This design was run with modified .lib files in place of the original ASAP7 PDK's. Gate delays, capacitances and power were changed (see the excerpt below), so these are not the results of the original ASAP7. The PDK's .lef, .gds and wire RC files are unchanged.

## config.mk

```make
export PLATFORM = asap7
export DESIGN_NAME = multiplicador_seq_flat
export DESIGN_NICKNAME = d
export VERILOG_FILES = /design/src/rtl/multiplicador_seq_if.sv /design/src/rtl/multiplicador_seq.sv /design/src/flat_wrapper.sv
export SDC_FILE = /design/constraint.sdc
export NUM_CORES = 1
export LEC_CHECK = 0
export BUFFER_PORTS_ARGS = -buffer_cell BUFx2_ASAP7_75t_R
export CAP_MARGIN = 20
export CORE_AREA = 3 3 14.2 14.4
export CORNER = TC
export CTS_CLUSTER_SIZE = 28
export DETAILED_ROUTE_END_ITERATION = 12
export DIE_AREA = 0 0 17.2 17.4
export PLACE_DENSITY = 0.7
export SLEW_MARGIN = 5
export SYNTH_ARGS = -nofsm -noshare
export SYNTH_HDL_FRONTEND = slang
export SYNTH_SLANG_ARGS = --single-unit
export TC_NLDM_LIB_FILES = /design/modified/asap7sc7p5t_AO_RVT_TT_nldm_211120.lib /design/modified/asap7sc7p5t_INVBUF_RVT_TT_nldm_220122.lib /design/modified/asap7sc7p5t_OA_RVT_TT_nldm_211120.lib /design/modified/asap7sc7p5t_SIMPLE_RVT_TT_nldm_211120.lib /design/modified/asap7sc7p5t_SEQ_RVT_TT_nldm_220123.lib
```

## constraint.sdc

```tcl
# times in ps, capacitances in fF
create_clock -name Clk -period 620 [get_ports Clk]
set_input_delay 62 -clock Clk [delete_from_list [all_inputs] [get_ports Clk]]
set_output_delay 62 -clock Clk [all_outputs]
set_load 2 [all_outputs]
```

## src/rtl/multiplicador_seq_if.sv

```systemverilog
// Handshake/operand bundle for the sequential multiplier: start request,
// operands, Idle/Done status and the product/accumulator view.
interface multiplicador_seq_if #(
  parameter int WIDTH = 16
);
  logic                 St;
  logic [WIDTH-1:0]     Multiplicando;
  logic [WIDTH-1:0]     Multiplicador;
  logic                 Idle;
  logic                 Done;
  logic [2*WIDTH-1:0]   Produto;

  modport master (
    output St, Multiplicando, Multiplicador,
    input  Idle, Done, Produto
  );

  modport slave (
    input  St, Multiplicando, Multiplicador,
    output Idle, Done, Produto
  );
endinterface

```

## src/rtl/multiplicador_seq.sv

```systemverilog
// Radix-2 shift-and-add unsigned WIDTHxWIDTH multiplier, one multiplier bit per clock.
// Optional macro MULT_DONE_HOLD_EN: hold DONE (Done=1, Idle=1) until the next start.
module multiplicador_seq #(
  parameter int WIDTH = 16
) (
  input  logic                Clk,
  input  logic                Reset,
  multiplicador_seq_if.slave  bus
);

  localparam int CW = (WIDTH > 1) ? $clog2(WIDTH) : 1;
  localparam int AW = 2 * WIDTH + 1;

  typedef enum logic [1:0] {
    S_IDLE,
    S_CALC,
    S_DONE
  } state_t;

  state_t           state_q, state_d;
  logic [AW-1:0]    acc_q, acc_d;
  logic [WIDTH-1:0] mcand_q, mcand_d;
  logic [CW-1:0]    cnt_q, cnt_d;

  logic             start;
  logic             idle;
  logic             done;
  logic [WIDTH:0]   sum;

  always_comb begin
    // NOTE: every combinational output gets a default first so no path leaves it unassigned (no latches).
    state_d = state_q;
    acc_d   = acc_q;
    mcand_d = mcand_q;
    cnt_d   = cnt_q;
    start   = 1'b0;
    idle    = 1'b0;
    done    = 1'b0;
    sum     = '0;

    unique case (state_q)
      S_IDLE: begin
        idle  = 1'b1;
        start = bus.St;
      end

      S_CALC: begin
        // acc_q[AW-1] is always 0 on entry to a step, so the upper slice
        // including it equals {0, ACC[2W-1:W]}.
        sum   = acc_q[AW-1:WIDTH] + (acc_q[0] ? {1'b0, mcand_q} : '0);
        acc_d = {sum, acc_q[WIDTH-1:0]} >> 1;
        cnt_d = cnt_q + 1'b1;
        if (cnt_q == CW'(WIDTH - 1)) begin
          state_d = S_DONE;
        end
      end

      S_DONE: begin
        done = 1'b1;
`ifdef MULT_DONE_HOLD_EN
        idle  = 1'b1;
        start = bus.St;
`else
        state_d = S_IDLE;
`endif
      end

      default: state_d = S_IDLE;
    endcase

    // Operand load shared by IDLE and (optionally) held DONE.
    if (start) begin
      mcand_d = bus.Multiplicando;
      acc_d   = {1'b0, {WIDTH{1'b0}}, bus.Multiplicador};
      cnt_d   = '0;
      state_d = S_CALC;
    end
  end

  // NOTE: all datapath registers are reset so an aborted operation leaves Produto at 0.
  always_ff @(posedge Clk or negedge Reset) begin
    if (!Reset) begin
      state_q <= S_IDLE;
      acc_q   <= '0;
      mcand_q <= '0;
      cnt_q   <= '0;
    end else begin
      // NOTE: state registers use non-blocking assignments so all flops update together.
      state_q <= state_d;
      acc_q   <= acc_d;
      mcand_q <= mcand_d;
      cnt_q   <= cnt_d;
    end
  end

  assign bus.Idle    = idle;
  assign bus.Done    = done;
  assign bus.Produto = acc_q[2*WIDTH-1:0];

endmodule

```

## src/flat_wrapper.sv

```systemverilog
// flat-port wrapper written by rule: the top's interface ports become plain ports
module multiplicador_seq_flat 
#(
  parameter int WIDTH = 16
)
  (Clk, Reset, bus_St, bus_Multiplicando, bus_Multiplicador, bus_Idle, bus_Done, bus_Produto);
  multiplicador_seq_if #(.WIDTH(WIDTH)) bus_i ();
  input  logic Clk;
  input  logic Reset;
  input wire logic [$bits(bus_i.St)-1:0] bus_St;
  input wire logic [$bits(bus_i.Multiplicando)-1:0] bus_Multiplicando;
  input wire logic [$bits(bus_i.Multiplicador)-1:0] bus_Multiplicador;
  output wire logic [$bits(bus_i.Idle)-1:0] bus_Idle;
  output wire logic [$bits(bus_i.Done)-1:0] bus_Done;
  output wire logic [$bits(bus_i.Produto)-1:0] bus_Produto;
  assign bus_i.St = bus_St;
  assign bus_i.Multiplicando = bus_Multiplicando;
  assign bus_i.Multiplicador = bus_Multiplicador;
  assign bus_Idle = bus_i.Idle;
  assign bus_Done = bus_i.Done;
  assign bus_Produto = bus_i.Produto;
  multiplicador_seq #(.WIDTH(WIDTH)) u_core (.Clk(Clk), .Reset(Reset), .bus(bus_i));
endmodule
```

## asap7_excerpts/config.mk

```make
# Some lines of asap7/config.mk
# A value set with ?= is a default, which the design's own settings replace.
export DONT_USE_CELLS          = *x1p*_ASAP7* *xp*_ASAP7*
export DONT_USE_CELLS          += SDF* ICG*
export PLACE_DENSITY ?= 0.60
export MIN_ROUTING_LAYER       ?= M2
export MIN_CLK_ROUTING_LAYER   ?= M4
export MAX_ROUTING_LAYER       ?= M7
```

## asap7_excerpts/tech.lef

```lef
# Some lines of asap7/lef/asap7_tech_1x_201209.lef
LAYER M2
  TYPE ROUTING ;
  DIRECTION HORIZONTAL ;
  WIDTH 0.018 ;
  PITCH 0.045 0.036 ;
END M2
LAYER M3
  TYPE ROUTING ;
  DIRECTION VERTICAL ;
  PITCH 0.036 ;
  WIDTH 0.018 ;
END M3
LAYER M4
  TYPE ROUTING ;
  DIRECTION HORIZONTAL ;
  PITCH 0.048 ;
  WIDTH 0.024 ;
END M4
LAYER M5
  TYPE ROUTING ;
  DIRECTION VERTICAL ;
  PITCH 0.048 ;
  WIDTH 0.024 ;
END M5
LAYER M6
  TYPE ROUTING ;
  DIRECTION HORIZONTAL ;
  PITCH 0.064 ;
  WIDTH 0.032 ;
END M6
LAYER M7
  TYPE ROUTING ;
  DIRECTION VERTICAL ;
  PITCH 0.064 ;
  WIDTH 0.032 ;
  TYPE ROUTING ;
  DIRECTION VERTICAL ;
END M7
# Some lines of asap7/lef/asap7sc7p5t_28_R_1x_220121a.lef
SITE asap7sc7p5t
  CLASS CORE ;
  SIZE 0.054 BY 0.270 ;
END asap7sc7p5t
```

## asap7_excerpts/setRC.tcl

```tcl
# Some lines of asap7/setRC.tcl
# Resistance in kohm and capacitance in fF, per um of wire. Final timing uses extracted values instead.
set_layer_rc -layer M2 -resistance 4.62311E-02 -capacitance 1.84542E-01
set_layer_rc -layer M3 -resistance 3.63251E-02 -capacitance 1.53955E-01
set_layer_rc -layer M4 -resistance 2.03083E-02 -capacitance 1.89434E-01
set_layer_rc -layer M5 -resistance 1.93005E-02 -capacitance 1.71593E-01
set_layer_rc -layer M6 -resistance 1.18619E-02 -capacitance 1.76146E-01
set_layer_rc -layer M7 -resistance 1.25311E-02 -capacitance 1.47030E-01
set_wire_rc -signal -resistance 3.23151E-02 -capacitance 1.73323E-01
set_wire_rc -clock -resistance 5.13971E-02 -capacitance 1.44549E-01
```

## asap7_excerpts/modified/cells.lib

```liberty
/* modified .lib (not the original values) */
/* An excerpt, not the whole library; the values are the modified ones that the flow read. Cells:
   for some kinds of gate, the type with the most instances after synthesis of run 1. It also covers
   part of the worst setup path after synthesis of run 1. Delay tables are given for some arcs of
   that path, cut to the rows and columns near its slews and loads. Where several tables fit an
   arc's edges, the slowest sets its delay; tables that set no delay on this path are left out.
   Further tables are examples, with their first few index points only. Units and nominal
   conditions, the same in each file, are given once. Other cells, attributes and tables are
   omitted. */
/* /design/modified/asap7sc7p5t_AO_RVT_TT_nldm_211120.lib (modified) */
library (asap7sc7p5t_AO_RVT_TT_nldm_211120) {
  delay_model : table_lookup;
  capacitive_load_unit (1,ff);
  leakage_power_unit : "1pW";
  time_unit : "1ps";
  voltage_unit : "1V";
  input_threshold_pct_fall : 50;
  input_threshold_pct_rise : 50;
  nom_voltage : 0.7;
  output_threshold_pct_fall : 50;
  output_threshold_pct_rise : 50;
  slew_lower_threshold_pct_fall : 10;
  slew_lower_threshold_pct_rise : 10;
  slew_upper_threshold_pct_fall : 90;
  slew_upper_threshold_pct_rise : 90;
  lu_table_template (delay_template_7x7_x1) {
    variable_1 : input_net_transition;
    variable_2 : total_output_net_capacitance;
  }
  power_lut_template (power_template_7x7_x1) {
    variable_1 : input_transition_time;
    variable_2 : total_output_net_capacitance;
  }
  cell (AO21x1_ASAP7_75t_R) {
    area : 0.08748;
    leakage_power () {
      value : 84.9331;
    }
    pin (Y) {
      direction : output;
      function : "(A1 * A2) + (B)";
      timing () {
        related_pin : "A1";
        timing_sense : positive_unate;
        timing_type : combinational;
        cell_rise (delay_template_7x7_x1) {
          index_1 ("5, 10, 20");
          index_2 ("0.72, 1.44, 2.88");
          values ( \
            "14.3042, 17.1118, 22.2134", \
            "15.2547, 18.0609, 23.1578", \
            "17.0006, 19.8098, 24.9171" \
          );
        }
      }
      internal_power () {
        related_pin : "B";
        when : "(!A1 * !A2)";
        rise_power (power_template_7x7_x1) {
          index_1 ("5, 10");
          index_2 ("0.72, 1.44, 2.88");
          values ( \
            "0.0808576, 0.0841008, 0.086756", \
            "0.0775296, 0.0805896, 0.0833424" \
          );
        }
      }
    }
    pin (A1) {
      direction : input;
      capacitance : 0.606067;
    }
    pin (A2) {
      direction : input;
      capacitance : 0.621322;
    }
    pin (B) {
      direction : input;
      capacitance : 0.622103;
    }
  }
}
/* /design/modified/asap7sc7p5t_INVBUF_RVT_TT_nldm_220122.lib (modified) */
library (asap7sc7p5t_INVBUF_RVT_TT_nldm_211120) {
  lu_table_template (delay_template_7x7_x1) {
    variable_1 : input_net_transition;
    variable_2 : total_output_net_capacitance;
  }
  cell (BUFx12f_ASAP7_75t_R) {
    area : 0.26244;
    pin (Y) {
      direction : output;
      function : "A";
      timing () {
        related_pin : "A";
        timing_sense : positive_unate;
        timing_type : combinational;
        cell_fall (delay_template_7x7_x1) {
          index_1 ("10, 20");
          index_2 ("5.76, 11.52");
          values ( \
            "27.1821, 30.7325", \
            "32.4337, 35.971" \
          );
        }
      }
    }
    pin (A) {
      direction : input;
      capacitance : 2.6006;
    }
  }
  cell (BUFx2_ASAP7_75t_R) {
    area : 0.0729;
    leakage_power () {
      value : 77.7628;
    }
    pin (Y) {
      direction : output;
      function : "A";
    }
    pin (A) {
      direction : input;
      capacitance : 0.59305;
    }
  }
  cell (INVx1_ASAP7_75t_R) {
    area : 0.04374;
    leakage_power () {
      value : 18.9288;
    }
    pin (Y) {
      direction : output;
      function : "!A";
      timing () {
        related_pin : "A";
        timing_sense : negative_unate;
        timing_type : combinational;
        cell_rise (delay_template_7x7_x1) {
          index_1 ("5, 10, 20");
          index_2 ("0.72, 1.44, 2.88");
          values ( \
            "6.63086, 9.4476, 14.9525", \
            "8.35139, 11.1513, 16.6204", \
            "11.1295, 14.6579, 20.318" \
          );
        }
      }
    }
    pin (A) {
      direction : input;
      capacitance : 0.669522;
    }
  }
}
/* /design/modified/asap7sc7p5t_OA_RVT_TT_nldm_211120.lib (modified) */
library (asap7sc7p5t_OA_RVT_TT_nldm_211120) {
  lu_table_template (delay_template_7x7_x1) {
    variable_1 : input_net_transition;
    variable_2 : total_output_net_capacitance;
  }
  cell (OA33x2_ASAP7_75t_R) {
    area : 0.1458;
    pin (Y) {
      direction : output;
      function : "(A1 * B1) + (A1 * B2) + (A1 * B3) + (A2 * B1) + (A2 * B2) + (A2 * B3) + (A3 * B1) + (A3 * B2) + (A3 * B3)";
      timing () {
        related_pin : "A3";
        timing_sense : positive_unate;
        timing_type : combinational;
        when : "(!A1 * !A2 * B1 * B2 * B3)";
        cell_fall (delay_template_7x7_x1) {
          index_1 ("10, 20, 40");
          index_2 ("1.44, 2.88");
          values ( \
            "38.365, 42.3939", \
            "40.7037, 44.7342", \
            "46.3631, 50.389" \
          );
        }
      }
    }
    pin (A1) {
      direction : input;
      capacitance : 0.47965;
    }
    pin (A2) {
      direction : input;
      capacitance : 0.451822;
    }
    pin (A3) {
      direction : input;
      capacitance : 0.51191;
    }
    pin (B1) {
      direction : input;
      capacitance : 0.510442;
    }
    pin (B2) {
      direction : input;
      capacitance : 0.492414;
    }
    pin (B3) {
      direction : input;
      capacitance : 0.544113;
    }
  }
  cell (OAI21x1_ASAP7_75t_R) {
    area : 0.11664;
    leakage_power () {
      value : 57.4348;
    }
    pin (Y) {
      direction : output;
      function : "(!A1 * !A2) + (!B)";
    }
    pin (A1) {
      direction : input;
      capacitance : 1.03453;
    }
    pin (A2) {
      direction : input;
      capacitance : 0.885822;
    }
    pin (B) {
      direction : input;
      capacitance : 1.16314;
    }
  }
}
/* /design/modified/asap7sc7p5t_SIMPLE_RVT_TT_nldm_211120.lib (modified) */
library (asap7sc7p5t_SIMPLE_RVT_TT_nldm_211120) {
  lu_table_template (delay_template_7x7_x1) {
    variable_1 : input_net_transition;
    variable_2 : total_output_net_capacitance;
  }
  power_lut_template (power_template_7x7_x1) {
    variable_1 : input_transition_time;
    variable_2 : total_output_net_capacitance;
  }
  cell (AND2x2_ASAP7_75t_R) {
    area : 0.08748;
    leakage_power () {
      value : 91.3695;
    }
    pin (Y) {
      direction : output;
      function : "(A * B)";
    }
    pin (A) {
      direction : input;
      capacitance : 0.68149;
    }
    pin (B) {
      direction : input;
      capacitance : 0.742114;
    }
  }
  cell (AND3x2_ASAP7_75t_R) {
    area : 0.10206;
    pin (Y) {
      direction : output;
      function : "(A * B * C)";
      timing () {
        related_pin : "C";
        timing_sense : positive_unate;
        timing_type : combinational;
        cell_fall (delay_template_7x7_x1) {
          index_1 ("10, 20");
          index_2 ("1.44, 2.88");
          values ( \
            "29.6228, 34.1238", \
            "35.309, 39.7942" \
          );
        }
      }
    }
    pin (A) {
      direction : input;
      capacitance : 0.832546;
    }
    pin (B) {
      direction : input;
      capacitance : 0.776635;
    }
    pin (C) {
      direction : input;
      capacitance : 0.823601;
    }
  }
  cell (FAx1_ASAP7_75t_R) {
    area : 0.20412;
    pin (CON) {
      direction : output;
      function : "(!A * !B) + (!A * !CI) + (!B * !CI)";
      timing () {
        related_pin : "B";
        timing_sense : negative_unate;
        timing_type : combinational;
        when : "(A * !CI)";
        cell_fall (delay_template_7x7_x1) {
          index_1 ("20, 40");
          index_2 ("2.88, 5.76");
          values ( \
            "30.2098, 45.2509", \
            "36.0654, 51.2373" \
          );
        }
      }
    }
    pin (SN) {
      direction : output;
      function : "(A * B * !CI) + (A * !B * CI) + (!A * B * CI) + (!A * !B * !CI)";
    }
    pin (A) {
      direction : input;
      capacitance : 2.59428;
    }
    pin (B) {
      direction : input;
      capacitance : 2.83533;
    }
    pin (CI) {
      direction : input;
      capacitance : 2.12213;
    }
  }
  cell (MAJx2_ASAP7_75t_R) {
    area : 0.13122;
    leakage_power () {
      value : 147.481;
    }
    pin (Y) {
      direction : output;
      function : "(A * B) + (A * C) + (B * C)";
    }
    pin (A) {
      direction : input;
      capacitance : 0.848618;
    }
    pin (B) {
      direction : input;
      capacitance : 1.60135;
    }
    pin (C) {
      direction : input;
      capacitance : 1.36179;
    }
  }
  cell (NAND2x1_ASAP7_75t_R) {
    area : 0.08748;
    leakage_power () {
      value : 60.2154;
    }
    pin (Y) {
      direction : output;
      function : "(!A) + (!B)";
      timing () {
        related_pin : "A";
        timing_sense : negative_unate;
        timing_type : combinational;
        cell_rise (delay_template_7x7_x1) {
          index_1 ("5, 10, 20");
          index_2 ("0.72, 1.44");
          values ( \
            "9.75447, 12.5408", \
            "11.3669, 14.2448", \
            "14.8057, 17.6292" \
          );
        }
      }
    }
    pin (A) {
      direction : input;
      capacitance : 1.00999;
    }
    pin (B) {
      direction : input;
      capacitance : 1.01014;
    }
  }
  cell (NOR2x1_ASAP7_75t_R) {
    area : 0.08748;
    leakage_power () {
      value : 52.5202;
    }
    pin (Y) {
      direction : output;
      function : "(!A * !B)";
      timing () {
        related_pin : "A";
        timing_sense : negative_unate;
        timing_type : combinational;
        cell_rise (delay_template_7x7_x1) {
          index_1 ("5, 10, 20");
          index_2 ("0.72, 1.44, 2.88");
          values ( \
            "14.8139, 19.2921, 28.1142", \
            "17.2138, 21.7274, 30.5953", \
            "21.0243, 26.0467, 34.9623" \
          );
        }
      }
      internal_power () {
        related_pin : "B";
        rise_power (power_template_7x7_x1) {
          index_1 ("5, 10, 20");
          index_2 ("0.72, 1.44");
          values ( \
            "0.223519, 0.2279", \
            "0.216433, 0.223173", \
            "0.211567, 0.215159" \
          );
        }
      }
    }
    pin (A) {
      direction : input;
      capacitance : 1.06144;
    }
    pin (B) {
      direction : input;
      capacitance : 1.07821;
    }
  }
  cell (OR3x1_ASAP7_75t_R) {
    area : 0.08748;
    leakage_power () {
      value : 37.5389;
    }
    pin (Y) {
      direction : output;
      function : "(A) + (B) + (C)";
      timing () {
        related_pin : "A";
        timing_sense : positive_unate;
        timing_type : combinational;
        cell_fall (delay_template_7x7_x1) {
          index_1 ("20, 40");
          index_2 ("0.72, 1.44");
          values ( \
            "33.8077, 37.8969", \
            "40.046, 44.2277" \
          );
        }
      }
    }
    pin (A) {
      direction : input;
      capacitance : 0.798537;
    }
    pin (B) {
      direction : input;
      capacitance : 0.746634;
    }
    pin (C) {
      direction : input;
      capacitance : 0.74702;
    }
  }
  cell (TIEHIx1_ASAP7_75t_R) {
    area : 0.04374;
    leakage_power () {
      value : 0.394575;
    }
    pin (H) {
      direction : output;
      function : "1";
    }
  }
  cell (XNOR2x2_ASAP7_75t_R) {
    area : 0.16038;
    leakage_power () {
      value : 106.442;
    }
    pin (Y) {
      direction : output;
      function : "(A * B) + (!A * !B)";
    }
    pin (A) {
      direction : input;
      capacitance : 1.00183;
    }
    pin (B) {
      direction : input;
      capacitance : 0.968558;
    }
  }
  cell (XOR2x1_ASAP7_75t_R) {
    area : 0.17496;
    pin (Y) {
      direction : output;
      function : "(A * !B) + (!A * B)";
      timing () {
        related_pin : "B";
        timing_sense : positive_unate;
        timing_type : combinational;
        when : "!A";
        cell_fall (delay_template_7x7_x1) {
          index_1 ("10, 20");
          index_2 ("0.72, 1.44");
          values ( \
            "38.0428, 41.3021", \
            "43.2153, 46.5006" \
          );
        }
      }
    }
    pin (A) {
      direction : input;
      capacitance : 1.56457;
    }
    pin (B) {
      direction : input;
      capacitance : 1.56826;
    }
  }
}
/* /design/modified/asap7sc7p5t_SEQ_RVT_TT_nldm_220123.lib (modified) */
library (asap7sc7p5t_SEQ_RVT_TT_nldm_220123) {
  lu_table_template (delay_template_7x7) {
    variable_1 : input_net_transition;
    variable_2 : total_output_net_capacitance;
  }
  power_lut_template (passive_power_template_7x1) {
    variable_1 : input_transition_time;
  }
  cell (DFFASRHQNx1_ASAP7_75t_R) {
    area : 0.37908;
    leakage_power () {
      value : 112.536;
    }
    pin (QN) {
      direction : output;
      function : "IQN";
      timing () {
        related_pin : "CLK";
        timing_sense : non_unate;
        timing_type : rising_edge;
        cell_fall (delay_template_7x7) {
          index_1 ("5, 10, 20");
          index_2 ("0.72, 1.44, 2.88");
          values ( \
            "77.4281, 86.0368, 99.4798", \
            "79.9611, 88.5897, 102.039", \
            "84.9301, 93.561, 107.013" \
          );
        }
      }
    }
    pin (CLK) {
      direction : input;
      capacitance : 0.439754;
      internal_power () {
        when : "(!D * !RESETN * !SETN * !QN)";
        rise_power (passive_power_template_7x1) {
          index_1 ("5, 10");
          values ( \
            "0.221622, 0.21921" \
          );
        }
      }
    }
    pin (D) {
      direction : input;
      capacitance : 0.533595;
    }
    pin (RESETN) {
      direction : input;
      capacitance : 0.7028;
    }
    pin (SETN) {
      direction : input;
      capacitance : 1.02548;
    }
    ff (IQN,IQNN) {
      clear : "!SETN";
      clocked_on : "CLK";
      next_state : "!D";
      preset : "!RESETN";
    }
  }
}
```

The following results are with the modified .lib, not the original.
* Word-level counts from Yosys, hierarchy flattened
Cells that the tools add are included.
** Storage, ports and cells
- Flip-flop bits (word level) :: 55
- Input bits :: 35
- Output and inout bits :: 34
** Operators by class
- Add/subtract/negate cells :: 2
- Eq/ne operators :: 5
- Multiplexer cells :: 11
- Reductions and logical operators :: 3
** Operators by type and width (number)
- $mux 33 :: 2
- $add 17x17->17 :: 1
- $mux 16 :: 1
- $mux 4 :: 2
- $add 4x1->4 const B :: 1
- $eq 4x4->1 const B :: 1
- $mux 2 :: 2
- $pmux 2 s2 :: 1
- $mux 1 :: 3
- $ne 3x1->1 const B :: 1
- $eq 2x1->1 const B :: 1
- $eq 2x2->1 const B :: 1
- $logic_not 2->1 :: 1
- $ne 2x1->1 const B :: 1
- $reduce_and 2->1 :: 1
- $reduce_bool 2->1 :: 1

* Longest topological paths before layout
Gate-level depths: netlist of run 1.
- Word-level depth :: 4
- Gate-level depth with buffers :: 15

* Worst setup path after synthesis of run 1
No wires, ideal clock.
- Path kind :: register to register
- Start point :: reg u_core.acc_q[0]
- End point :: reg u_core.acc_q[29]
- Setup time :: 41.4 ps
- Data arrival time :: 624.3 ps
- Required time :: 578.6 ps
- Slack :: -45.7 ps
- Stages on the path, launching flop included :: 16
- Path buffers :: 4
- Clock period less this slack :: 665.7 ps
- Path through :: DFFASRHQNx1 > BUFx6f > BUFx12f > BUFx3 > BUFx3 > OR3x1 > INVx1 > FAx1 > OR4x1 > AND3x2 > AND3x1 > OA33x2 > OA21x2 > OA21x2 > XOR2x1 > OAI21x1
** Between the ends
- Longest elaborated chain between the ends :: 4
** Ends and longest elaborated chain
- from (decl) :: RTL line multiplicador_seq.sv:21 : logic [AW-1:0] acc_q, acc_d;
- from (signal assigned) :: RTL line multiplicador_seq.sv:84 : acc_q <= '0;
- from (signal assigned) :: RTL line multiplicador_seq.sv:90 : acc_q <= acc_d;
- $mux 16 :: RTL line multiplicador_seq.sv:50 : sum = acc_q[AW-1:WIDTH] + (acc_q[0] ? {1'b0, mcand_q} : '0);
- $add 17x17->17 :: RTL line multiplicador_seq.sv:50
- $mux 33 :: RTL line multiplicador_seq.sv:41 : unique case (state_q)
- $mux 33 :: RTL line multiplicador_seq.sv:72 : if (start) begin
Every way passes these cells. The select of a mux whose other input is x is not followed.
A chain may end at the register's enable or synchronous reset.

* Worst setup path after layout of run 1
- Start point :: reg u_core.acc_q[16]
- End point :: reg u_core.acc_q[31]
** Between the ends
- Longest elaborated chain between the ends :: 3
** Ends and longest elaborated chain (RTL line)
- $add 17x17->17 :: multiplicador_seq.sv:50
- $mux 33 :: multiplicador_seq.sv:41
- $mux 33 :: multiplicador_seq.sv:72
Every way passes these cells. The select of a mux whose other input is x is not followed.

* Use of the excerpt's cells after synthesis of run 1
** Cells by type
- DFFASRHQNx1 :: number 54, area 20.470 µm²
- AO21x1 :: number 51, area 4.461 µm²
- NOR2x1 :: number 40, area 3.499 µm²
- INVx1 :: number 40, area 1.750 µm²
- BUFx2 :: number 30, area 2.187 µm²
- XNOR2x2 :: number 19, area 3.047 µm²
- OR3x1 :: number 18, area 1.575 µm²
- OAI21x1 :: number 16, area 1.866 µm²
- AND2x2 :: number 12, area 1.050 µm²
- MAJx2 :: number 10, area 1.312 µm²
- NAND2x1 :: number 6, area 0.525 µm²
- XOR2x1 :: number 2, area 0.350 µm²
- BUFx12f :: number 1, area 0.262 µm²
- FAx1 :: number 1, area 0.204 µm²
- OA33x2 :: number 1, area 0.146 µm²
- AND3x2 :: number 1, area 0.102 µm²
- TIEHIx1 :: number 1, area 0.044 µm²
- other types (23) :: number 98, area 12.568 µm²
- total :: number 401, area 55.419 µm²

* Worst setup path after synthesis of run 1, arc by arc
No wires, ideal clock.
** Start of the path
- Path kind :: register to register
- Clock arrival at the launching flip-flop :: 0.0 ps
** Arcs
- DFFASRHQNx1 :: timing arc CLK to QN, transitions rise to fall, slew at the input 0.0 ps, fanout 1, load capacitance 1.34 fF, cell delay 82.2 ps, arrival at the output 82.2 ps
- BUFx6f :: timing arc A to Y, transitions fall to fall, slew at the input 39.7 ps, fanout 5, load capacitance 6.52 fF, cell delay 45.0 ps, arrival at the output 127.3 ps
- BUFx12f :: timing arc A to Y, transitions fall to fall, slew at the input 19.7 ps, fanout 10, load capacitance 10.92 fF, cell delay 35.4 ps, arrival at the output 162.7 ps
- BUFx3 :: timing arc A to Y, transitions fall to fall, slew at the input 17.9 ps, fanout 10, load capacitance 9.05 fF, cell delay 46.4 ps, arrival at the output 209.1 ps
- BUFx3 :: timing arc A to Y, transitions fall to fall, slew at the input 37.0 ps, fanout 10, load capacitance 8.07 fF, cell delay 54.2 ps, arrival at the output 263.3 ps
- OR3x1 :: timing arc A to Y, transitions fall to fall, slew at the input 34.6 ps, fanout 2, load capacitance 1.22 fF, cell delay 41.2 ps, arrival at the output 304.6 ps
- INVx1 :: timing arc A to Y, transitions fall to rise, slew at the input 18.9 ps, fanout 1, load capacitance 2.83 fF, cell delay 19.7 ps, arrival at the output 324.3 ps
- FAx1 :: timing arc B to CON, transitions rise to fall, slew at the input 27.4 ps, fanout 5, load capacitance 4.31 fF, cell delay 39.9 ps, arrival at the output 364.1 ps
- OR4x1 :: timing arc D to Y, transitions fall to fall, slew at the input 64.1 ps, fanout 1, load capacitance 0.81 fF, cell delay 52.9 ps, arrival at the output 417.1 ps
- AND3x2 :: timing arc C to Y, transitions fall to fall, slew at the input 17.4 ps, fanout 2, load capacitance 1.77 fF, cell delay 34.9 ps, arrival at the output 451.9 ps
- AND3x1 :: timing arc C to Y, transitions fall to fall, slew at the input 15.4 ps, fanout 1, load capacitance 0.50 fF, cell delay 27.5 ps, arrival at the output 479.5 ps
- OA33x2 :: timing arc A3 to Y, transitions fall to fall, slew at the input 10.9 ps, fanout 2, load capacitance 1.51 fF, cell delay 38.8 ps, arrival at the output 518.2 ps
- OA21x2 :: timing arc A1 to Y, transitions fall to fall, slew at the input 16.2 ps, fanout 3, load capacitance 2.85 fF, cell delay 28.3 ps, arrival at the output 546.5 ps
- OA21x2 :: timing arc A2 to Y, transitions fall to fall, slew at the input 15.1 ps, fanout 1, load capacitance 1.53 fF, cell delay 25.3 ps, arrival at the output 571.8 ps
- XOR2x1 :: timing arc B to Y, transitions fall to fall, slew at the input 10.9 ps, fanout 1, load capacitance 0.89 fF, cell delay 39.3 ps, arrival at the output 611.1 ps
- OAI21x1 :: timing arc A2 to Y, transitions fall to rise, slew at the input 24.0 ps, fanout 1, load capacitance 0.53 fF, cell delay 13.2 ps, arrival at the output 624.3 ps
** At the end point
- Data arrival time :: 624.3 ps
- Required time :: 578.6 ps
- Slack :: -45.7 ps

The following results are with the modified .lib, not the original.
==> impl_metrics.tcl, run 1 <==
set metrics [dict create \
    status "finished, final reports clean" \
    rows 41 \
    m3_usage_pct 9.71 \
    yosys.area.top_type "DFFASRHQNx1" \
    grt_max_degree 39 \
    final_cell_mix "BUFx2, DFFASRHQNx1, TIEHIx1, AO21x1, NOR2x1" \
    min_period_ps 538 \
    clock_latency_ps 95 \
    cts_max_path_buffers 2 \
    vias_per_cell 6.67 \
    io_pins 69 \
    end_kind "flip-flop" \
    wl_per_cell_um 1.98 \
    required_ps 690 \
    htree_num_levels 2 \
    setup_ws_ps 81.6 \
    power_leakage_nw 23.5 \
    critPathTopFamily "simple AND/OR/NAND/NOR gates" \
    relSlewSlack_pct 20.4 \
    use_m2_pct 10.0 \
    cpPeakStageDelay_ps 128 \
    ant_nets 0 \
    fin_setup_tns_ps 0 \
    synth_fa_ha_area_share_pct 2.74 \
    busiest_layer "M2" \
    rsz0062_at_grt "false" \
    ys_top_cells_by_area "DFFASRHQNx1, AO21x1, NOR2x1, AO32x1, XNOR2x2" \
    cpMostUsedCell "OR3x1" \
    synth_compound_area_share_pct 24.9 \
    initial_core_util_pct 45.0 \
    synth_cells 401 \
    yosys.area_share.simple_pct 15.5 \
    die-area_um2 299 \
    cp_cell_sequence "OR3x1 > INVx2 > FAx1 > OR4x1 > AND3x2 > AND3x1 > OA33x2 > OA21x2 > OR3x1 > OA211x2 > OAI22x1" \
    crit_buf_inv 1 \
    final-setup-viol-count 0 \
    grt_pass1_vias 3877 \
    cts_resized 0 \
    path_clk_slew_ps 49 \
    powerDensity_nw_per_um2 11700 \
    nets 583 \
    slew_violations 0 \
    vdd_drop_max_v 0.00466 \
    grt_pass1_wl_mm 1.94 \
    pre_cts_slack_ps 97.8 \
    antenna_cells 0 \
    place.gp.congestion 0.531 \
    cts_tree "done" \
    synthesis.area_um2 55.4 \
    die_w_um 17.2 \
    worstSetupPathType "reg2reg" \
    totalWireLength_mm 1.25 \
    post_dp_cell_area_um2 62.6 \
    cts_buffers 5 \
    hpwl_um 943 \
    finalHoldViolCount 0 \
    area_growth_pct 21.5 \
    hold_depth 4 \
    cp.arrival_ps 608 \
    synth-xor-area-share_pct 11.3 \
    tightestPinTransition_ps 255 \
    crit_slowest_cell "DFFASRHQNx1" \
    layout_worst_path_cycle_share_pct 86.8 \
    final_common_cell "BUFx2" \
    cp-start-kind "flip-flop" \
    synth_cell_types 40 \
    ys_ff_latch 54 \
    gr-total-overflow 0 \
    synthArstFlopShare_pct 100 \
    grt_usage_pct 4.90 \
    crit_cells 11 \
    final_core_util_pct 54.7 \
    clock-sinks 54 \
    ys_warn_count 1 \
    fmax_mhz 1860 \
    drtPass1Iterations 4 \
    die_height_um 17.4 \
    p_total_uw 788 \
    clockRootBuffer "BUFx4" \
    syn_avg_cell_area_um2 0.138 \
    hp-class "in2reg" \
    detail_route.iter0.violations 159 \
    crit_path_max_fanout 5 \
    yosysSeqAreaShare_pct 36.9 \
    core-area_um2 123 \
    postLayoutCellArea_um2 67.3 \
    synthFlopType "DFFASRHQNx1" \
    reg2reg_depth 11 \
    port_buffers 68 \
    globalRoutem4Util_pct 1.94 \
    drc 0 \
    synth_comb_area_leader "compound AO/OA/AOI/OAI gates" \
    finClkSkew_ps 6.26 \
    max_cap_violations 0 \
    layout-drive-gt1-share_pct 37.6 \
    synth_top_area_share_pct 36.9 \
    cts_setup_buffers 0 \
    vias 4199 \
]
==> stage by stage <==
step | hold slack, ps | std cells
floorplan | 30.7 | 454
global placement | 87.4 | 573
detailed placement | 87.6 | 573
CTS | 8.86 | 630
global route | 4.25 | 630
finish | 10.3 | 630
==> final timing paths <==
path / startpoint / end / slack, ps
setup / recovery: u_core.acc_q[16]$_DFFE_PN0P_ / u_core.acc_q[31]$_DFFE_PN0P_ / 82
hold / removal: bus_Multiplicador[12] / u_core.acc_q[12]$_DFFE_PN0P_ / 10
setup reg to reg: u_core.acc_q[16]$_DFFE_PN0P_ / u_core.acc_q[31]$_DFFE_PN0P_ / 82
hold reg to reg: u_core.acc_q[4]$_DFFE_PN0P_ / u_core.acc_q[4]$_DFFE_PN0P_ / 87
max in group asynchronous: Reset / u_core.acc_q[16]$_DFFE_PN0P_ / 431
min in group asynchronous: Reset / u_core.mcand_q[8]$_DFFE_PN0P_ / 11
==> layout make-up <==
cell class              count  area (um^2)
fillers                   651         55.8
clock buffers               6        0.948
flip-flops and latches     54         20.5
repair buffers            123         9.05
multi-input cells         269         30.1
tie cells                  54         2.36
clock inverters             2        0.233
inverters                  40         1.76
well taps                  82         2.39
==> layer usage <==
metal	part of all wire (%)	wire (um)
M3	47	585
M7	0	0
M4	10	128
M6	0	0
M2	35	441
M5	7.2	90
==> report_power, final <==
part	switching [mW]	leakage, nW	internal (mW)
combinational	0.258	19.1	0.240
sequential	0.0803	3.61	0.146
clock	0.0376	0.862	0.0266
total	0.376	23.5	0.412
==> sequential cells by signal, indices dropped and copies added, names as in the netlist <==
register and flops:
u_core.cnt_q 4, u_core.acc_q 32, u_core.state_q 2, u_core.mcand_q 16
==> synthesized netlist by cell type (2+ instances only) <==
master / n
AND3x1: 4
XOR2x1: 2
OA22x2: 2
NAND2x1: 6
AO32x1: 27
OR3x1: 18
MAJx2: 10
DFFASRHQNx1: 54
OA21x2: 6
INVx1: 40
AO221x1: 2
AOI21x1: 8
OA31x2: 2
XNOR2x1: 8
AO21x1: 51
BUFx2: 30
AND2x2: 12
NOR2x1: 40
OR2x2: 8
BUFx3: 5
OR4x1: 3
AO22x1: 2
OAI22x1: 3
XOR2x2: 9
XNOR2x2: 19
OAI21x1: 16
==> tightest hold or removal path, cell delays in order <==
cell and delay (ps):
BUFx2 22, BUFx2 27, AO32x1 16, AO21x1 15
==> what timing repair did <==
item / in CTS / in global routing
hold endpoints to repair: 45 / 0
setup endpoints to repair: 0 / 0
hold buffers: 49 / 0
==> cells by family after synthesis <==
kind of cell / count (synthesis)
AO/OA/AOI/OAI: 125
XOR/XNOR: 38
adder cells (fa/ha/maj): 11
buffers and inverters: 77
flip-flops: 54
other: 1
AND/OR/NAND/NOR: 95
No activity file was read; power rests on OpenSTA's default activity.
==> inputs of run 2 (changes only) <==
--- a/config.mk
+++ b/config.mk
@@ -7,12 +7,12 @@
 export LEC_CHECK = 0
 export BUFFER_PORTS_ARGS = -buffer_cell BUFx2_ASAP7_75t_R
 export CAP_MARGIN = 20
-export CORE_AREA = 3 3 14.2 14.4
+export CORE_AREA = 2 2 12.5 12.7
 export CORNER = TC
 export CTS_CLUSTER_SIZE = 28
 export DETAILED_ROUTE_END_ITERATION = 12
-export DIE_AREA = 0 0 17.2 17.4
-export PLACE_DENSITY = 0.7
+export DIE_AREA = 0 0 14.5 14.7
+export PLACE_DENSITY = 0.78
 export SLEW_MARGIN = 5
 export SYNTH_ARGS = -nofsm -noshare
 export SYNTH_HDL_FRONTEND = slang
The following results are with the modified .lib, not the original.
==> impl_metrics.tcl, run 2 (synthesis gave the netlist of run 1 again) <==
set metrics [dict create \
    clockRootBuffer "BUFx2" \
    cts_max_path_buffers 2 \
    vias_per_cell 6.85 \
    die-area_um2 213 \
    required_ps 715 \
    clock-sinks 54 \
    nets 597 \
    powerDensity_nw_per_um2 11400 \
    finClkSkew_ps 12.4 \
    antenna_cells 0 \
    grt_usage_pct 6.70 \
    relSlewSlack_pct 18.1 \
    fin_setup_tns_ps 0 \
    cp-start-kind "flip-flop" \
    final-setup-viol-count 0 \
    ant_nets 0 \
    clock_latency_ps 98 \
    final_common_cell "BUFx2" \
    hold_depth 4 \
    cpPeakStageDelay_ps 163 \
    htree_num_levels 2 \
    timing.rr.start "u_core.state_q[0]$_DFFE_PN0P_" \
    totalWireLength_mm 1.21 \
    critPathTopFamily "simple AND/OR/NAND/NOR gates" \
    end_kind "flip-flop" \
    worstSetupPathType "reg2reg" \
    io_pins 69 \
    core-area_um2 110 \
    vias 4383 \
    largest_reg_flops 32 \
    drtPass1Iterations 4 \
    grt_max_degree 64 \
    grt_pass1_vias 3888 \
    final_cell_mix "BUFx2, DFFASRHQNx1, TIEHIx1, AO21x1, NOR2x1" \
    cts_setup_buffers 0 \
    crit_path_max_fanout 23 \
    layout-drive-gt1-share_pct 39.1 \
    status "finished, final reports clean" \
    die_w_um 14.5 \
    hpwl_um 849 \
    postLayoutCellArea_um2 67.8 \
    hp-class "in2reg" \
    rsz0062_at_grt "false" \
    holdWs_ps 8.01 \
    top_register "u_core.acc_q" \
    slew_violations 0 \
    max_cap_violations 0 \
    hold_path_startpoint "bus_Multiplicador[15]" \
    cts_tree "done" \
    grt_pass1_wl_mm 1.92 \
    cp.arrival_ps 647 \
    initial_core_util_pct 50.5 \
    reg.largest.list "u_core.acc_q (32), u_core.mcand_q (16), u_core.cnt_q (4)" \
    detail_route.iter0.violations 93 \
    holdPathEnd "u_core.acc_q[15]$_DFFE_PN0P_" \
    crit_slowest_cell "NOR2x1" \
    r2r_end "u_core.acc_q[24]$_DFFE_PN0P_" \
    place.gp.congestion 0.577 \
    gr-total-overflow 0 \
    finalHoldViolCount 0 \
    area_growth_pct 22.4 \
    reg2reg_slack_ps 69 \
    post_dp_cell_area_um2 62.5 \
    path_clk_slew_ps 76 \
    drc 0 \
    power_leakage_nw 23.7 \
    port_buffers 68 \
    vdd_drop_max_v 0.00379 \
    final_core_util_pct 61.8 \
    cp_cell_sequence "INVx1 > AND2x2 > NOR2x1 > AO32x1" \
    min_period_ps 551 \
    die_height_um 14.7 \
    reg2reg_depth 4 \
    wl_per_cell_um 1.89 \
    rows 39 \
    tightestPinTransition_ps 262 \
    crit_buf_inv 1 \
    cts_buffers 5 \
    fmax_mhz 1810 \
    layout_worst_path_cycle_share_pct 88.9 \
]
run 2: changes by cell type in the layout (fill, tap and decap cells not counted), moves of 2 or more:
cell    change
BUFx2      +19
BUFx4       -5
BUFx6f      +2
INVx6       -2
run 2: timing repair:
item,4_1_cts,5_1_grt
hold buffers,50,13
resized for setup,0,0
hold endpoints to repair,57,13
run 2: layout make-up:
| cell class | count | area (um^2) |
|---|---|---|
| sequential | 54 | 20.5 |
| tie | 54 | 2.36 |
| clock inverter | 2 | 0.175 |
| multi-input combinational | 269 | 30.1 |
| clock buffer | 6 | 0.510 |
| tap | 78 | 2.27 |
| timing repair buffer | 137 | 10.1 |
| inverter | 40 | 1.76 |
| fill | 530 | 41.9 |
run 2: per-layer routing:
layer	track usage [%]	wire length, um	vias up
M1	-	-	1611
M2	14.6	412	2366
M3	13.5	602	371
M4	3.21	169	35
M5	1.28	27	0
M6	0	0	0
M7	0	0	-
run 2: worst max-delay path by stage:
stage,slack [ps],from,end,cells after the start
global route,54,u_core.acc_q[0]$_DFFE_PN0P_,u_core.acc_q[30]$_DFFE_PN0P_,9
detailed placement,85,u_core.state_q[0]$_DFFE_PN0P_,u_core.cnt_q[1]$_DFFE_PN0P_,5
global placement,93,u_core.acc_q[0]$_DFFE_PN0P_,u_core.acc_q[28]$_DFFE_PN0P_,9
finish,69,u_core.state_q[0]$_DFFE_PN0P_,u_core.acc_q[24]$_DFFE_PN0P_,4
CTS,75,u_core.acc_q[0]$_DFFE_PN0P_,u_core.acc_q[28]$_DFFE_PN0P_,9
floorplan,0.4,u_core.acc_q[0]$_DFFE_PN0P_,u_core.acc_q[29]$_DFFE_PN0P_,15
run 2: metrics by stage:
step	setup WS, ps	std cells	power [mW]
final	69.0	640	0.773
after global routing	54.0	640	0.805
after CTS	75.0	627	0.771
after detailed placement	84.9	569	0.721
after global placement	92.8	569	0.715
after floorplan	0.407	454	0.667
run 2: worst min-delay path: cells and delay by family:
family / cells / cell delay [ps]
buf+inv: 2 / 51
compound gates: 2 / 31
run 2: where the power goes:
part,switching (mW),leakage [nW],internal (mW),total [mW]
sequential,0.0797,3.61,0.146,0.226
combinational,0.260,19.7,0.241,0.501
clock,0.0343,0.387,0.0117,0.0460
==> inputs of run 3 (changes only) <==
--- a/config.mk
+++ b/config.mk
@@ -12,6 +12,7 @@
 export CTS_CLUSTER_SIZE = 28
 export DETAILED_ROUTE_END_ITERATION = 12
 export DIE_AREA = 0 0 14.5 14.7
+export MAX_ROUTING_LAYER = M5
 export PLACE_DENSITY = 0.78
 export SLEW_MARGIN = 5
 export SYNTH_ARGS = -nofsm -noshare
The following results are with the modified .lib, not the original.
==> impl_metrics.tcl, run 3 (synthesis gave the netlist of run 1 again) <==
set metrics [dict create \
    timing.rr.start "u_core.state_q[0]$_DFFE_PN0P_" \
    htree_num_levels 2 \
    tightestPinTransition_ps 263 \
    max_cap_violations 0 \
    p_total_uw 770 \
    clock_latency_ps 98 \
    wl_per_cell_um 1.88 \
    cts_resized 0 \
    final_cell_mix "BUFx2, DFFASRHQNx1, TIEHIx1, AO21x1, NOR2x1" \
    required_ps 719 \
    critPathTopFamily "simple AND/OR/NAND/NOR gates" \
    fin_setup_tns_ps 0 \
    grt_pass1_wl_mm 1.94 \
    power_leakage_nw 23.5 \
    end_kind "flip-flop" \
    path_clk_slew_ps 81 \
    totalWireLength_mm 1.20 \
    finalHoldViolCount 0 \
    top_register "u_core.acc_q" \
    routed-wl-m3_um 588 \
    cp_cell_sequence "INVx1 > AND2x2 > NOR2x1 > AO32x1" \
    post_dp_cell_area_um2 62.5 \
    vias 4287 \
    hold_buffers 62 \
    nets 596 \
    initial_core_util_pct 50.5 \
    holdWs_ps 5.37 \
    regArea_um2 20.5 \
    vdd_drop_max_v 0.00411 \
    multi_input_area_um2 30.1 \
    detail_route.iter0.violations 115 \
    port_buffers 68 \
    core-area_um2 110 \
    drtPass1Iterations 4 \
    hold_path_startpoint "bus_Multiplicador[12]" \
    finClkSkew_ps 12.4 \
    min_period_ps 559 \
    die_height_um 14.7 \
    grt_max_degree 64 \
    clock-sinks 54 \
    layout_worst_path_cycle_share_pct 90.2 \
    cts_tree "done" \
    rsz0062_at_grt "false" \
    vias_per_cell 6.71 \
    ant_nets 0 \
    die-area_um2 213 \
    antenna_cells 0 \
    dr_wl_m4_um 159 \
    final_common_cell "BUFx2" \
    largest_reg_flops 32 \
    crit_start "u_core.state_q[0]$_DFFE_PN0P_" \
    hpwl_um 852 \
    layout-drive-gt1-share_pct 39.0 \
    fmax_mhz 1790 \
    nFillCells 536 \
    setup_ws_ps 61.1 \
    crit_path_max_fanout 23 \
    area_growth_pct 22.1 \
    io_pins 69 \
    cp-start-kind "flip-flop" \
    postLayoutCellArea_um2 67.7 \
    die_w_um 14.5 \
    grt_usage_pct 8.87 \
    powerDensity_nw_per_um2 11400 \
    m2Wirelength_um 423 \
    place.gp.congestion 0.641 \
    crit_slowest_cell "NOR2x1" \
    rows 39 \
    grt_pass1_vias 4102 \
    slew_violations 0 \
    cp.arrival_ps 658 \
    cts_max_path_buffers 2 \
    reg.largest.list "u_core.acc_q (32), u_core.mcand_q (16), u_core.cnt_q (4)" \
    relSlewSlack_pct 17.7 \
    crit_buf_inv 1 \
    pre_cts_slack_ps 86.4 \
    status "finished, final reports clean" \
    cpPeakStageDelay_ps 164 \
    clockRootBuffer "BUFx2" \
    hp-class "in2reg" \
    worstSetupPathType "reg2reg" \
    drc 0 \
    cts_buffers 5 \
    cts_setup_buffers 0 \
    final-setup-viol-count 0 \
    gr-total-overflow 0 \
]
[run 3: changes by cell type in the layout (fill, tap and decap cells not counted)]
| cell | before | now |
|---|---|---|
| BUFx2 | 136 | 135 |
| INVx6 | 0 | 1 |
| INVx3 | 1 | 2 |
| INVx5 | 1 | 0 |
| BUFx6f | 2 | 1 |
[run 3: through the flow]
step / util, % / cells
5_1_grt: 61.7 / 639
6_report: 61.7 / 639
2_1_floorplan: - / 454
4_1_cts: 61.7 / 639
3_3_place_gp: 57.0 / 569
3_5_place_dp: 57.0 / 569
[run 3: final timing paths]
| check | to | slack [ps] | depth (start not counted) |
|---|---|---|---|
| worst min-delay path | u_core.acc_q[12]$_DFFE_PN0P_ | 5 | 4 |
| min in group asynchronous | u_core.mcand_q[10]$_DFFE_PN0P_ | 10 | 3 |
| worst max-delay path | u_core.acc_q[24]$_DFFE_PN0P_ | 61 | 4 |
| worst max register to register | u_core.acc_q[24]$_DFFE_PN0P_ | 61 | 4 |
| max in group asynchronous | u_core.acc_q[15]$_DFFE_PN0P_ | 545 | 3 |
| worst min register to register | u_core.acc_q[11]$_DFFE_PN0P_ | 85 | 2 |
[run 3: worst reg2reg max path: cells and delay by family (launching register included)]
family                 cells  stage delay (ps)
buffers and inverters      1               82
and+or+nand+nor            2              288
AOI/OAI and AO/OA          1               67
DFF                        1              123
[run 3: metal layers]
layer / part of all wire, % / GRT usage [%]
M6: 0 / -
M7: 0 / -
M3: 49 / 13.7
M4: 13 / 2.99
M2: 35 / 15.0
M5: 2.7 / 1.47
[run 3: layout make-up]
type / count / share of cell area (%)
multi-input cells: 269 / 44.5
tie cells: 54 / 3.49
inverters: 40 / 2.61
repair buffers: 136 / 14.9
clock inverters: 3 / 0.388
clock buffers: 5 / 0.539
flip-flops and latches: 54 / 30.2
well taps: 78 / 3.36
[run 3: power by group]
group / internal [mW] / total (mW) / switching, mW
Combinational: 0.241 / 0.500 / 0.259
Clock: 0.00893 / 0.0447 / 0.0358
Sequential: 0.146 / 0.226 / 0.0795
